==> config.mk <==
export PLATFORM = asap7
export DESIGN_NAME = fifo_read_to_ready_valid_stage_flat
export DESIGN_NICKNAME = d
export VERILOG_FILES = /design/src/rtl/kanagawa_stage_pkg.sv /design/src/rtl/fifo_read_to_ready_valid_stage_if.sv /design/src/rtl/circular_buffer_flops.sv /design/src/rtl/fifo_read_to_ready_valid_stage.sv /design/src/flat_wrapper.sv
export SDC_FILE = /design/constraint.sdc
export NUM_CORES = 1
export LEC_CHECK = 0
export BUFFER_PORTS_ARGS = -buffer_cell BUFx2_ASAP7_75t_R
export CELL_PAD_IN_SITES_DETAIL_PLACEMENT = 0
export CELL_PAD_IN_SITES_GLOBAL_PLACEMENT = 1
export CORE_ASPECT_RATIO = 0.7
export CORE_MARGIN = 2.5
export CORE_UTILIZATION = 46
export CORNER = BC
export CTS_CLUSTER_SIZE = 25
export DETAILED_ROUTE_END_ITERATION = 8
export PLACE_DENSITY = 0.84
export SYNTH_ARGS = -nofsm -noshare
export SYNTH_HDL_FRONTEND = slang
export SYNTH_SLANG_ARGS = --single-unit
==> constraint.sdc <==
# times in ps, capacitances in fF
create_clock -name clk -period 217 [get_ports clk]
set_input_delay 0 -clock clk [delete_from_list [all_inputs] [get_ports clk]]
set_output_delay 0 -clock clk [all_outputs]
set_load 2 [all_outputs]
==> src/rtl/kanagawa_stage_pkg.sv <==
`default_nettype none
// ============================================================================
//  Module      : kanagawa_stage_pkg
//  Description : Helpers shared by the Kanagawa method-return adapter stages.
//  Revision    : 1.0 - initial release
// ============================================================================
package kanagawa_stage_pkg;

  // Width of an occupancy count able to represent 0..depth inclusive.
  function automatic int occ_width(int depth);
    return $clog2(depth) + 1;
  endfunction

endpackage
`default_nettype wire

==> src/rtl/fifo_read_to_ready_valid_stage_if.sv <==
`default_nettype none
// ============================================================================
//  Module      : fifo_read_to_ready_valid_stage_if
//  Description : Show-ahead FIFO read side plus ready/valid stream and debug
//                status of the method-return adapter stage.
//  Revision    : 1.0 - initial release
// ============================================================================
interface fifo_read_to_ready_valid_stage_if
  import kanagawa_stage_pkg::*;
#(
  parameter int WIDTH       = 32,
  parameter int DEPTH       = 4,
  parameter int COUNT_WIDTH = 32
) ();

  logic                         empty_in;
  logic [WIDTH-1:0]             data_in;
  logic                         rden_out;
  logic                         valid_out;
  logic [WIDTH-1:0]             data_out;
  logic                         ready_in;
  logic [occ_width(DEPTH)-1:0]  occupancy_out;
  logic [COUNT_WIDTH-1:0]       delivered_out;

  // Adapter side: consumes the upstream FIFO, produces the stream.
  modport master (
    input  empty_in, data_in, ready_in,
    output rden_out, valid_out, data_out, occupancy_out, delivered_out
  );

  // Environment side: upstream FIFO and downstream consumer.
  modport slave (
    output empty_in, data_in, ready_in,
    input  rden_out, valid_out, data_out, occupancy_out, delivered_out
  );

endinterface
`default_nettype wire

==> src/rtl/circular_buffer_flops.sv <==
`default_nettype none
// ============================================================================
//  Module      : circular_buffer_flops
//  Description : Flop-based storage array with one synchronous write port and
//                one asynchronous read port. Contents are not reset.
//  Revision    : 1.0 - initial release
// ============================================================================
module circular_buffer_flops #(
  parameter int WIDTH = 32,
  parameter int DEPTH = 4
) (
  input  logic                     clk,
  input  logic                     we,
  input  logic [$clog2(DEPTH)-1:0] waddr,
  input  logic [WIDTH-1:0]         wdata,
  input  logic [$clog2(DEPTH)-1:0] raddr,
  output logic [WIDTH-1:0]         rdata
);

  logic [WIDTH-1:0] mem_q [DEPTH];

  // Capture the written entry; storage carries no reset so it maps to plain flops.
  always_ff @(posedge clk) begin
    if (we) begin
      mem_q[waddr] <= wdata;
    end
  end

  assign rdata = mem_q[raddr];

endmodule
`default_nettype wire

==> src/rtl/fifo_read_to_ready_valid_stage.sv <==
`default_nettype none
// ============================================================================
//  Module      : fifo_read_to_ready_valid_stage
//  Description : Pops a show-ahead method-result FIFO into a small circular
//                buffer and re-presents the results as a ready/valid stream,
//                counting completed downstream transfers.
//  Revision    : 1.0 - initial release
// ============================================================================
module fifo_read_to_ready_valid_stage
  import kanagawa_stage_pkg::*;
#(
  parameter int WIDTH       = 32,
  parameter int DEPTH       = 4,
  parameter int COUNT_WIDTH = 32
) (
  input  logic                                clk,
  input  logic                                rst,   // active-low, synchronous
  fifo_read_to_ready_valid_stage_if.master    bus
);

  localparam int              AW      = $clog2(DEPTH);
  localparam int              CW      = occ_width(DEPTH);
  localparam logic [CW-1:0]   C_DEPTH = CW'(DEPTH);

  logic [AW-1:0]          wr_ptr_q, wr_ptr_d;
  logic [AW-1:0]          rd_ptr_q, rd_ptr_d;
  logic [CW-1:0]          count_q, count_d;
  logic [COUNT_WIDTH-1:0] delivered_q, delivered_d;
  logic                   pop_w;
  logic                   xfer_w;
  logic [WIDTH-1:0]       rdata_w;

  // Pop decision depends only on the upstream flag and the registered count,
  // so no combinational path exists from ready_in back to rden_out. Gating
  // with rst keeps upstream untouched while the stage is held in reset.
  assign pop_w  = rst && !bus.empty_in && (count_q < C_DEPTH);
  assign xfer_w = bus.valid_out && bus.ready_in;

  assign bus.rden_out      = pop_w;
  assign bus.valid_out     = (count_q != '0);
  assign bus.data_out      = rdata_w;
  assign bus.occupancy_out = count_q;
  assign bus.delivered_out = delivered_q;

  circular_buffer_flops #(
    .WIDTH (WIDTH),
    .DEPTH (DEPTH)
  ) u_buf (
    .clk   (clk),
    .we    (pop_w),
    .waddr (wr_ptr_q),
    .wdata (bus.data_in),
    .raddr (rd_ptr_q),
    .rdata (rdata_w)
  );

  // Next-state: pointers advance on their own events, count nets them out.
  always_comb begin
    wr_ptr_d    = wr_ptr_q + {{(AW-1){1'b0}}, pop_w};
    rd_ptr_d    = rd_ptr_q + {{(AW-1){1'b0}}, xfer_w};
    delivered_d = delivered_q + {{(COUNT_WIDTH-1){1'b0}}, xfer_w};
    count_d     = count_q;
    case ({pop_w, xfer_w})
      2'b10:   count_d = count_q + 1'b1;
      2'b01:   count_d = count_q - 1'b1;
      default: count_d = count_q;
    endcase
  end

  // State registers; reset discards buffered entries and clears the counter.
  always_ff @(posedge clk) begin
    if (!rst) begin
      wr_ptr_q    <= '0;
      rd_ptr_q    <= '0;
      count_q     <= '0;
      delivered_q <= '0;
    end else begin
      wr_ptr_q    <= wr_ptr_d;
      rd_ptr_q    <= rd_ptr_d;
      count_q     <= count_d;
      delivered_q <= delivered_d;
    end
  end

endmodule
`default_nettype wire
==> src/flat_wrapper.sv <==
// flat-port wrapper written by rule: the top's interface ports become plain ports
module fifo_read_to_ready_valid_stage_flat import kanagawa_stage_pkg::*;
#(
  parameter int WIDTH       = 32,
  parameter int DEPTH       = 4,
  parameter int COUNT_WIDTH = 32
)
  (clk, rst, bus_empty_in, bus_data_in, bus_ready_in, bus_rden_out, bus_valid_out, bus_data_out, bus_occupancy_out, bus_delivered_out);
  fifo_read_to_ready_valid_stage_if #(.WIDTH(WIDTH), .DEPTH(DEPTH), .COUNT_WIDTH(COUNT_WIDTH)) bus_i ();
  input  logic clk;
  input  logic rst;
  input wire logic [$bits(bus_i.empty_in)-1:0] bus_empty_in;
  input wire logic [$bits(bus_i.data_in)-1:0] bus_data_in;
  input wire logic [$bits(bus_i.ready_in)-1:0] bus_ready_in;
  output wire logic [$bits(bus_i.rden_out)-1:0] bus_rden_out;
  output wire logic [$bits(bus_i.valid_out)-1:0] bus_valid_out;
  output wire logic [$bits(bus_i.data_out)-1:0] bus_data_out;
  output wire logic [$bits(bus_i.occupancy_out)-1:0] bus_occupancy_out;
  output wire logic [$bits(bus_i.delivered_out)-1:0] bus_delivered_out;
  assign bus_i.empty_in = bus_empty_in;
  assign bus_i.data_in = bus_data_in;
  assign bus_i.ready_in = bus_ready_in;
  assign bus_rden_out = bus_i.rden_out;
  assign bus_valid_out = bus_i.valid_out;
  assign bus_data_out = bus_i.data_out;
  assign bus_occupancy_out = bus_i.occupancy_out;
  assign bus_delivered_out = bus_i.delivered_out;
  fifo_read_to_ready_valid_stage #(.WIDTH(WIDTH), .DEPTH(DEPTH), .COUNT_WIDTH(COUNT_WIDTH)) u_core (.clk(clk), .rst(rst), .bus(bus_i));
endmodule
**Word level (Yosys, flattened, before mapping)**

Memory sizes are Yosys's and may differ from the RTL's. A register that Yosys moved wholly into a read port is not among the register bits.
Cells that the tools add are included.
Widths: inputs -> output; s select.

- Add/subtract/negate cells: 5
- Multipliers: 0
- Div/mod/pow operators: 0
- $lt $le $gt $ge: 1
- Equality and inequality tests: 2
- Shifts and indexed selects: 0
- Mux-type cells: 4
- Bitwise logic cells: 0
- Reduce and logical (&&, ||, !) cells: 6

Operator list:

| cell | count |
|---|---|
| $add 32x1->32 | 1 |
| $pmux 3 s2 | 1 |
| $add 2x1->2 | 2 |
| $add 3x1->3 const B | 1 |
| $logic_and 1x1->1 | 3 |
| $lt 3x3->1 const B | 1 |
| $reduce_bool 3->1 | 1 |
| $sub 3x1->3 const B | 1 |
| $eq 2x1->1 const B | 1 |
| $eq 2x2->1 const B | 1 |
| $mux 1 | 2 |
| $mux 2 | 1 |
| $reduce_bool 2->1 | 1 |
| $logic_not 1->1 | 1 |

- Bits in registers: 39
- Bits in latches: 0
- RAM bits: 128
- Bits in read-only memories: 0
- Input port bits: 36
- Output and inout bits: 69
- Memories: 1

Memory list:

| name | depth | bits a word | read ports | clocked after memory_dff | write ports | line | RTL |
|---|---|---|---|---|---|---|---|
| u_core.u_buf.mem_q | 4 | 32 | 1 | 1 | 1 | circular_buffer_flops.sv:20 | `logic [WIDTH-1:0] mem_q [DEPTH];` |

**Depth between registers and ports, before layout**

Gate-level depths: netlist of the first run.

- Depth in word-level cells: 5
- Gate-level depth with buffers: 8
- Mapped depth without buffers: 6

**Hierarchy**

A second synthesis of the first run with hierarchy kept.

- Cell total of the unflattened synthesis: 956
- Area total of the unflattened synthesis: 117.850 µm²

Modules (own cells, without submodules):

| module | times used | cells an instance | area an instance (µm²) | sequential area each (µm²) |
|---|---|---|---|---|
| circular_buffer_flops | 1 | 713 | 87.815 | 37.325 |
| fifo_read_to_ready_valid_stage | 1 | 243 | 30.035 | 11.372 |

**Worst setup path before layout of the first run**

Ideal clock, no wire load.

- Path kind: register to register
- From: reg u_core.count_q[2], in the netlist u_core.bus.occupancy_out[2]
- To: reg u_core.delivered_q[29], in the netlist u_core.bus.delivered_out[29]
- Library setup time: 15.2 ps
- Arrival: 189.5 ps
- Data required time: 201.8 ps
- Setup slack: 12.3 ps
- Cell stages (with the launch flop): 7
- Path buffers: 1
- Cell sequence: DFFHQNx1 > AND3x1 > OR5x1 > BUFx6f > OR5x1 > OAI21x1 > AND3x2

- Word-level cells in the longest chain between the ends: 3

RTL lines:

| element | line | RTL |
|---|---|---|
| start, declared | fifo_read_to_ready_valid_stage.sv:27 | `logic [CW-1:0] count_q, count_d;` |
| start signal, assigned | fifo_read_to_ready_valid_stage.sv:80 | `count_q <= count_d;` |
| $reduce_bool 3->1 | fifo_read_to_ready_valid_stage.sv:40 | `assign bus.valid_out = (count_q != '0);` |
| $logic_and 1x1->1 | fifo_read_to_ready_valid_stage.sv:37 | `assign xfer_w = bus.valid_out && bus.ready_in;` |
| $add 32x1->32 | fifo_read_to_ready_valid_stage.sv:61 | `delivered_d = delivered_q + {{(COUNT_WIDTH-1){1'b0}}, xfer_w};` |
| end signal, assigned | fifo_read_to_ready_valid_stage.sv:81 | `delivered_q <= delivered_d;` |
| end, declared | fifo_read_to_ready_valid_stage.sv:28 | `logic [COUNT_WIDTH-1:0] delivered_q, delivered_d;` |

No other way between the ends.
A chain may end at the register's enable or synchronous reset.

==> results of run 1 <==
==> flip-flops by register name, summed over array words and instances, names as in the netlist <==
name	count
u_core.bus.delivered_out	32
u_core.wr_ptr_q	2
u_core.bus.occupancy_out	3
u_core.u_buf.mem_q	128
u_core.rd_ptr_q	2
==> cell usage after synthesis (2+ instances only) <==
cell type | number | share of area [%]
NAND2x1 | 38 | 3.0
NOR2x1 | 128 | 10
OR4x1 | 16 | 1.5
XNOR2x1 | 10 | 1.6
AO21x1 | 195 | 15
OAI21x1 | 10 | 1.0
AND3x1 | 18 | 1.4
AND2x2 | 21 | 1.6
OR2x2 | 5 | 0.39
XNOR2x2 | 13 | 1.9
BUFx3 | 10 | 0.78
INVx1 | 106 | 4.1
OR5x1 | 15 | 1.6
DFFHQNx1 | 167 | 43
OR3x1 | 21 | 1.6
AND4x1 | 32 | 2.9
OA211x2 | 33 | 3.4
BUFx2 | 54 | 3.5
AND3x2 | 2 | 0.18
==> routing by layer <==
metal / track usage, % / up-vias
M4: 2.48 / 89
M1: - / 3605
M3: 13.8 / 506
M2: 17.8 / 4714
M5: 1.54 / 0
M6: 0 / 0
M7: 0 / -
==> worst min-delay path: stages <==
cell and delay [ps]:
BUFx2 10, BUFx2 12, BUFx2 12, BUFx2 12
BUFx2 15, AO21x1 15
==> final timing paths <==
kind / startpoint / to / slack [ps] / cells past startpoint
min reg2reg: u_core.u_buf.mem_q[3][18]$_DFFE_PP_ / u_core.u_buf.mem_q[3][18]$_DFFE_PP_ / 45 / 2
max: u_core.rd_ptr_q[0]$_SDFF_PN0_ / bus_data_out[20] / -7 / 6
min: bus_data_in[27] / u_core.u_buf.mem_q[0][27]$_DFFE_PP_ / 3 / 6
max reg2reg: u_core.bus.occupancy_out[2]$_SDFFE_PN0P_ / u_core.u_buf.mem_q[2][26]$_DFFE_PP_ / 9 / 7
==> kinds of logic (layout without fill, tap and decap cells) <==
family / count (synthesis) / count (layout) / synth area share, %
xor+xnor: 23 / 23 / 3.42
simple gates: 298 / 298 / 24.4
flops: 167 / 167 / 43.5
buf+inv: 171 / 492 / 8.57
compound gates: 241 / 241 / 20.1
==> cell usage in the layout (no fill, tap or decap), types with 2 or more instances in the layout <==
master	synthesis	final
BUFx2	54	276
AO21x1	195	195
DFFHQNx1	167	166
NOR2x1	128	128
INVx1	106	105
BUFx3	10	56
NAND2x1	38	36
OA211x2	33	33
AND4x1	32	32
OR3x1	21	21
AND2x2	21	21
OR4x1	16	16
BUFx10	0	16
AND3x1	18	15
OR5x1	15	15
XNOR2x2	13	13
OAI21x1	10	10
XNOR2x1	10	10
BUFx6f	1	10
BUFx12f	0	8
BUFx24	0	6
AND3x2	2	5
OR2x2	5	5
BUFx4f	0	5
INVx3	0	3
NAND2x2	0	2
BUFx4	0	2
==> power by group through the flow <==
stage          logic, mW  registers (mW)  clock network [mW]
2_1_floorplan      0.942            1.81                   0
3_3_place_gp        1.17            1.84                   0
3_5_place_dp        1.18            1.84                   0
4_1_cts             1.47            1.79                1.37
5_1_grt             1.55            1.80                1.41
6_report            1.47            1.79                1.36
==> metrics by stage <==
| stage | total power, mW | instances | setup TNS [ps] | hold WS (ps) |
|---|---|---|---|---|
| final | 4.62 | 1315 | -86.9 | 2.72 |
| after floorplan | 2.75 | 900 | 0 | 3.21 |
| after global routing | 4.76 | 1315 | -314 | 0.236 |
| after detailed placement | 3.02 | 1076 | 0 | 19.8 |
| after CTS | 4.63 | 1313 | -83.9 | 0.150 |
| after global placement | 3.01 | 1076 | 0 | 19.8 |
==> area by class of cell <==
cell class	instances	share of cell area (%)
clock buffer	26	4.39
multi-input combinational	562	36.8
clock inverter	6	0.548
inverter	106	3.18
sequential	167	33.3
timing repair buffer	354	19.9
tap	94	1.87
==> what timing repair did <==
item	4_1_cts	5_1_grt
setup endpoints to repair	32	32
endpoints found under the hold margin	166	1
hold buffers	195	1
setup buffers	6	0
gates resized for setup	51	1
cloned	4	1
pin swaps	0	0
==> impl_metrics.yaml, run 1 <==
run_status:
  outcome: "finished with violations"
  violations: "setup timing"
timing:
  worstMarginPinSlew_ps: 86.1
  final.min_clock_period_ps: 224
  fmax_mhz: 4460
  worst_slack_ps: -7.00
  drv_slew: 0
  relSlewSlack_pct: 73.1
  clock_skew_ps: 4.66
  min_period_over_period_pct: 103
  finalHoldViolCount: 0
  rsz0062_at_grt: "true"
  setup_viol: 27
synth:
  synth-main-ff-cell: "DFFHQNx1"
  syn_area_per_cell_um2: 0.124
  asyncSetResetFlopFracSynth_pct: 0
  synth.yosys.seq_area_share_pct: 43.5
  syn_nets: 936
  synthCells: 900
  synth-seq-cells: 167
  yosys_warnings: 1
  synthesis.area_um2: 112
  ys_types: 25
pwr:
  sw_frac_of_total_pct: 28.3
  power_frac_comb_pct: 31.9
  p_sw_mw: 1.31
  p_int_mw: 3.32
  p_per_area_nw_per_um2: 31600
  ir_drop_uv: 10500
  p_leak_nw: 97.8
  pwr-share-clk_pct: 29.5
  power_frac_seq_pct: 38.7
global_routing:
  grt_pass1_wl_um: 4080
  gr-total-overflow: 0
  grt_pass1_vias: 7986
  grt_start_max_net_pins: 35
  track_usage_pct: 7.33
floorplan:
  die_area_um2: 427
  initial_utilization_pct: 47.5
  ios: 105
  rows: 47
  die_w_um: 23.6
  coreArea_um2: 236
  die_h_um: 18.1
routing:
  firstDrtPassIters: 4
  routed_via_density: 6.78
  route.m4.wl_um: 263
  drc: 0
  m3_length_um: 1180
  wl_per_cell_um: 1.97
  wl_m2_um: 1080
  wl_um: 2590
  drt_iter0_markers: 151
  top_layer: "M5"
  ant_nets: 0
  vias: 8914
cts:
  clockRootBuffer: "BUFx4"
  cts.clk_slew.worst_paths_ps: 13
  cts_buffer_depth: 2
  htreeDepth: 4
  clock_sinks: 167
  cts_tree: "built"
  cts_buffers: 17
  clk-insertion-delay-late_ps: 64
job:
  maxCapViolCount: 0
final_layout:
  n_fill_cell: 1275
  drive_gt1_share_pct: 38.6
  antennaDiodeCount: 0
  multi_input_area_um2: 53.8
  nets: 1244
  design_area_um2: 146
  seqCellArea_um2: 48.7
  area_growth_pct: 30.6
  final_util_pct: 62.0
critical_path:
  worstSetupPathType: "reg -> out"
  worstPathRequired_ps: 217
  crit_buf_inv: 3
  slowest_delay_ps: 51
  worstPathCellList: "BUFx12f > BUFx12f > NAND2x1 > OA211x2 > AO21x1 > BUFx3"
  path_common_cell: "BUFx12f"
  cp_slowest_cell: "DFFHQNx3"
  cp_max_fo: 9
  arrival_ps: 224
  setup.worst_path.start_class: "flop"
  cp-end-kind: "output port"
  path_delay_family: "flip-flops"
placement:
  dp_hpwl_um: 1610
  portBuffers: 104
  place_area_um2: 122
  place.gp.congestion: 0.542
  post-place-ws_ps: 9.02
worst_hold_path:
  hp-class: "in -> reg"
Power figures use the tool's default switching activity.
==> run 2: changes to the inputs <==
--- a/config.mk
+++ b/config.mk
@@ -8,13 +8,14 @@
 export BUFFER_PORTS_ARGS = -buffer_cell BUFx2_ASAP7_75t_R
 export CELL_PAD_IN_SITES_DETAIL_PLACEMENT = 0
 export CELL_PAD_IN_SITES_GLOBAL_PLACEMENT = 1
-export CORE_ASPECT_RATIO = 0.7
+export CORE_ASPECT_RATIO = 1.25
 export CORE_MARGIN = 2.5
 export CORE_UTILIZATION = 46
 export CORNER = BC
 export CTS_CLUSTER_SIZE = 25
 export DETAILED_ROUTE_END_ITERATION = 8
-export PLACE_DENSITY = 0.84
+export PLACE_DENSITY_LB_ADDON = 0.1
+export RECOVER_POWER = 100
 export SYNTH_ARGS = -nofsm -noshare
 export SYNTH_HDL_FRONTEND = slang
 export SYNTH_SLANG_ARGS = --single-unit
==> run 2 against run 1 <==
The run still ends with setup timing unresolved; critical path depth fell by 1; first-iteration DRC count shrank 6.6%; via count shrank 0.21%; die area fell by 0.36%; critical endpoint is now bus_data_out[29]; largest power group unchanged; highest routed layer unchanged.
==> impl_metrics.yaml, run 2 (same netlist as run 1, synthesis figures left out) <==
run_status:
  outcome: "finished with violations"
  violations: "setup timing"
routing:
  drc: 0
  vias: 8895
  firstDrtPassIters: 4
  drt_iter0_markers: 141
  wl_per_cell_um: 2.08
  wl_um: 2770
  ant_nets: 0
  routed_via_density: 6.69
timing:
  hold_slack_ps: 2.28
  setup_tns_ps: -149
  fmax_mhz: 4480
  setup_viol: 50
  worstMarginPinSlew_ps: 100
  clock_skew_ps: 4.41
  worst_slack_ps: -5.98
  finalHoldViolCount: 0
  rsz0062_at_grt: "true"
  drv_slew: 0
  relSlewSlack_pct: 68.7
  min_period_over_period_pct: 103
  final.min_clock_period_ps: 223
placement:
  place_area_um2: 122
  dp_hpwl_um: 1680
  portBuffers: 104
  post-place-ws_ps: 10.2
  dpl.cell_count: 1103
  place.gp.congestion: 0.543
pwr:
  power_frac_comb_pct: 32.9
  p_leak_nw: 95.5
  power_mw: 4.51
  sw_frac_of_total_pct: 28.6
  p_per_area_nw_per_um2: 31200
  power_frac_seq_pct: 39.7
  p_sw_mw: 1.29
  ir_drop_uv: 12500
  pwr-share-clk_pct: 27.5
  p_int_mw: 3.22
global_routing:
  grt_pass1_vias: 8495
  grt_start_max_net_pins: 35
  gr-total-overflow: 0
  track_usage_pct: 7.73
  grt_pass1_wl_um: 4310
final_layout:
  layout_commonest_cell: "BUFx2"
  layout_common_cells: "BUFx2, AO21x1, DFFHQNx1"
  nets: 1228
  area_growth_pct: 29.2
  design_area_um2: 145
  largest_register_ffs: 128
  multi_input_area_um2: 53.8
  final_util_pct: 61.3
  antennaDiodeCount: 0
  seqCellArea_um2: 48.7
  n_fill_cell: 1236
  top_register: "u_core.u_buf.mem_q"
  fin_cells: 1330
  drive_gt1_share_pct: 37.5
floorplan:
  coreArea_um2: 236
  die_w_um: 19.0
  die_h_um: 22.4
  initial_utilization_pct: 47.4
  die_area_um2: 425
  ios: 105
  rows: 63
cts:
  clock_sinks: 167
  htreeDepth: 4
  cts.clk_slew.worst_paths_ps: 13
  cts_buffers: 17
  cts_buffer_depth: 2
  clk-insertion-delay-late_ps: 64
  cts_tree: "built"
  clockRootBuffer: "BUFx4"
worst_hold_path:
  hp-class: "in -> reg"
critical_path:
  arrival_ps: 223
  crit_buf_inv: 3
  setup.worst_path.start_class: "flop"
  worstSetupPathType: "reg -> out"
  worstPathRequired_ps: 217
  cp-end-kind: "output port"
  worstPathCellList: "BUFx12f > BUFx10 > OA211x2 > AO21x1 > BUFx2"
  cp_slowest_cell: "DFFHQNx3"
  path_delay_family: "buffers and inverters"
  slowest_delay_ps: 53
  cp_max_fo: 14
job:
  maxCapViolCount: 0
run 2: cell count changes in the layout (fill, tap and decap cells not counted), sizes merged:
cell	delta
BUF	-16
CKINVDC	-1
run 2: repair_timing:
action                     in CTS  in global routing
resized for setup              26                  6
pin swaps                       0                  1
setup buffers                   5                  0
gates cloned                    8                  0
setup endpoints to repair      32                 33
hold endpoints to repair      166                  3
hold buffers                  180                  3
run 2: layer usage:
metal	global-route usage [%]	routed length, um
M7	0	0
M6	0	0
M5	1.56	60
M4	3.38	281
M3	16.6	1410
M2	15.8	1020
run 2: power by group through the flow:
stage / Combinational, mW / Clock (mW) / Sequential [mW]
floorplan: 0.942 / 0 / 1.81
global placement: 1.18 / 0 / 1.82
detailed placement: 1.19 / 0 / 1.83
CTS: 1.49 / 1.25 / 1.79
global route: 1.56 / 1.28 / 1.80
finish: 1.48 / 1.24 / 1.79
run 2: path summary, 6_finish.rpt:
kind | cells after the start | startpoint | slack [ps] | to
worst max-delay path | 5 | u_core.rd_ptr_q[0]$_SDFF_PN0_ | -6 | bus_data_out[29]
worst min-delay path | 6 | bus_data_in[7] | 2 | u_core.u_buf.mem_q[1][7]$_DFFE_PP_
worst max register to register | 7 | u_core.bus.occupancy_out[0]$_SDFFE_PN0P_ | -4 | u_core.bus.delivered_out[7]$_SDFF_PN0_
worst min register to register | 2 | u_core.u_buf.mem_q[3][20]$_DFFE_PP_ | 45 | u_core.u_buf.mem_q[3][20]$_DFFE_PP_
run 2: worst min-delay path: stages:
cell and delay (ps):
BUFx2 10, BUFx2 12, BUFx2 12, BUFx2 12
BUFx2 15, AO21x1 15
run 2: area by class of cell:
class / count / share of cell area, %
repair buffers: 338 / 19.1
flip-flops and latches: 167 / 33.7
multi-input cells: 562 / 37.1
clock buffers: 26 / 4.01
clock inverters: 5 / 0.322
inverters: 106 / 3.20
well taps: 126 / 2.54
==> run 3: changes to the inputs <==
--- a/config.mk
+++ b/config.mk
@@ -5,6 +5,7 @@
 export SDC_FILE = /design/constraint.sdc
 export NUM_CORES = 1
 export LEC_CHECK = 0
+export ABC_AREA = 1
 export BUFFER_PORTS_ARGS = -buffer_cell BUFx2_ASAP7_75t_R
 export CELL_PAD_IN_SITES_DETAIL_PLACEMENT = 0
 export CELL_PAD_IN_SITES_GLOBAL_PLACEMENT = 1
==> run 3 against run 2 <==
The flow now finishes without violations; die area grew 1.5%; setup slack gained 7.2 ps; core utilization shrank 0.54 points; highest routed layer unchanged; largest power group unchanged.
==> impl_metrics.yaml, run 3 <==
final_layout:
  area_growth_pct: 29.1
  nets: 1249
  layout_common_cells: "BUFx2, AO21x1, NOR2x1"
  design_area_um2: 147
  top_register: "u_core.u_buf.mem_q"
  fin_cells: 1354
  largest_register_ffs: 128
  seqCellArea_um2: 48.7
  antennaDiodeCount: 0
  drive_gt1_share_pct: 34.7
  layout_commonest_cell: "BUFx2"
  n_fill_cell: 1440
  multi_input_area_um2: 58.1
synth:
  synth_xor_area_share_pct: 1.26
  synthCells: 904
  synth_top_cell_by_area: "DFFHQNx1"
  yosys.area_share.simple_pct: 25.6
  syn_area_per_cell_um2: 0.126
  synth_top_cells_by_count: "AO21x1, NOR2x1, DFFHQNx1"
  yosysTopAreaCellShare_pct: 42.7
  synth_comb_area_leader: "simple AND/OR/NAND/NOR gates"
  syn_nets: 940
  yosys_warnings: 1
  asyncSetResetFlopFracSynth_pct: 0
  synthesis.area_um2: 114
  synth-seq-cells: 167
  yosysMostFrequentCell: "AO21x1"
  synth-main-ff-cell: "DFFHQNx1"
  yosys.area_share.adder_pct: 0
  synth.yosys.seq_area_share_pct: 42.7
  synth_compound_area_share_pct: 24.1
  ys_types: 23
  synthTopCellsByArea: "DFFHQNx1, AO21x1, NOR2x1"
pwr:
  power_mw: 3.75
  p_per_area_nw_per_um2: 25500
  p_leak_nw: 91.9
  ir_drop_uv: 8870
critical_path:
  cp-end-kind: "output port"
  rr_startpoint: "u_core.bus.occupancy_out[2]$_SDFFE_PN0P_"
  cp_max_fo: 10
  worstPathCellList: "INVx5 > BUFx6f > BUFx6f > AO21x1 > AO21x1 > NAND2x1 > BUFx3"
  rrSetupSlack_ps: 9
  setup.worst_path.start_class: "flop"
  worstSetupPathType: "reg -> out"
  worstPathRequired_ps: 217
  cp_slowest_cell: "DFFHQNx2"
  rr_endpoint: "u_core.u_buf.mem_q[2][15]$_DFFE_PP_"
  slowest_delay_ps: 49
  reg2reg_depth: 7
  arrival_ps: 216
job:
  maxCapViolCount: 0
timing:
  rsz0062_at_grt: "true"
  fmax_mhz: 4630
  hold_slack_ps: 2.25
  final.min_clock_period_ps: 216
  clock_skew_ps: 4.80
  relSlewSlack_pct: 66.1
  setup_tns_ps: 0
  worstMarginPinSlew_ps: 108
  finalHoldViolCount: 0
  setup_viol: 0
  drv_slew: 0
  min_period_over_period_pct: 99.4
floorplan:
  coreArea_um2: 243
  rows: 64
  initial_utilization_pct: 47.1
  ios: 105
  die_h_um: 22.6
  die_w_um: 19.1
  die_area_um2: 432
placement:
  dpl.cell_count: 1120
  place_area_um2: 125
  place.gp.congestion: 0.541
  dp_hpwl_um: 1660
  portBuffers: 104
routing:
  wl_m2_um: 1030
  m3_length_um: 1210
  routed_via_density: 6.23
  ant_nets: 0
  wl_um: 2520
  drt_iter0_markers: 155
  firstDrtPassIters: 4
  vias: 8436
  drc: 0
  route.m4.wl_um: 217
  wl_per_cell_um: 1.86
global_routing:
  track_usage_pct: 6.87
  grt_pass1_vias: 7940
  grt_pass1_wl_um: 3880
  gr-total-overflow: 0
  grt_start_max_net_pins: 34
worst_hold_path:
  holdPathStages: 6
  hp-start: "bus_data_in[7]"
  hold_end: "u_core.u_buf.mem_q[1][7]$_DFFE_PP_"
  hp-class: "in -> reg"
cts:
  clock_sinks: 167
  clk-insertion-delay-late_ps: 64
  cts_tree: "built"
  cts_buffer_depth: 2
  cts.clk_slew.worst_paths_ps: 14
  clockRootBuffer: "BUFx4"
  cts_buffers: 17
  htreeDepth: 4
run_status:
  outcome: "complete, no violations"
run 3: changes by cell type after synthesis, sizes merged, moves of 16 or more:
cell	delta
XNOR2	-23
AND4	-31
NOR2	+65
INV	-42
OA211	-32
NAND2	+20
NAND3	+20
OR3	-22
OA21	+16
AO21	+66
run 3: critical path: cells and delay by family, from the launching register on:
family	cells	cell delay [ps]
buf+inv	4	57
flops	1	49
compound gates	2	33
simple gates	1	10
run 3: kinds of logic (layout without fill, tap and decap cells):
logic type,after synthesis,count (layout)
simple gates,311,311
buf+inv,114,436
compound gates,303,303
xor+xnor,9,9
flops,167,167
run 3: final cells by class:
type	count	area share [%]
clock buffer	22	3.03
multi-input combinational	623	39.4
inverter	64	1.97
clock inverter	10	0.940
tap	128	2.53
sequential	167	33.0
timing repair buffer	340	19.1
run 3: timing repair:
item,4_1_cts,5_1_grt
gates resized for setup,11,45
gates cloned,1,4
endpoints found under the setup margin,32,32
pin swaps,0,14
hold buffers,185,0
endpoints found under the hold margin,157,0
setup buffers,1,11
run 3: routing by layer:
layer	vias up	part of all wire, %	GRT usage, %
M1	3575	-	-
M2	4495	41	14.7
M3	304	48	13.9
M4	62	8.6	3.04
M5	0	2.5	1.68
M6	0	0	0
M7	-	0	0
run 3: worst max path at each step:
stage,endpoint,start,slack (ps),cells past startpoint
finish,bus_data_out[23],u_core.rd_ptr_q[0]$_SDFF_PN0_,1,7
global route,bus_data_out[11],u_core.rd_ptr_q[0]$_SDFF_PN0_,-8,5
CTS,bus_data_out[2],u_core.rd_ptr_q[0]$_SDFF_PN0_,-2,5
detailed placement,u_core.bus.delivered_out[20]$_SDFF_PN0_,u_core.bus.delivered_out[9]$_SDFF_PN0_,20,7
global placement,u_core.bus.delivered_out[14]$_SDFF_PN0_,u_core.bus.occupancy_out[0]$_SDFFE_PN0P_,21,9
floorplan,u_core.bus.delivered_out[13]$_SDFF_PN0_,u_core.bus.delivered_out[1]$_SDFF_PN0_,12,8
run 3: stage by stage:
stage / worst slack (ps) / util, %
final: 1.25 / 60.8
after global routing: -7.57 / 60.8
after CTS: -1.77 / 59.6
after detailed placement: 19.6 / 51.4
after global placement: 21.0 / 51.4
after floorplan: 12.2 / -
run 3: where the power goes:
group	switching, mW	total [mW]	internal [mW]
combinational	0.386	0.978	0.591
sequential	0.153	1.68	1.53
clock	0.486	1.09	0.608
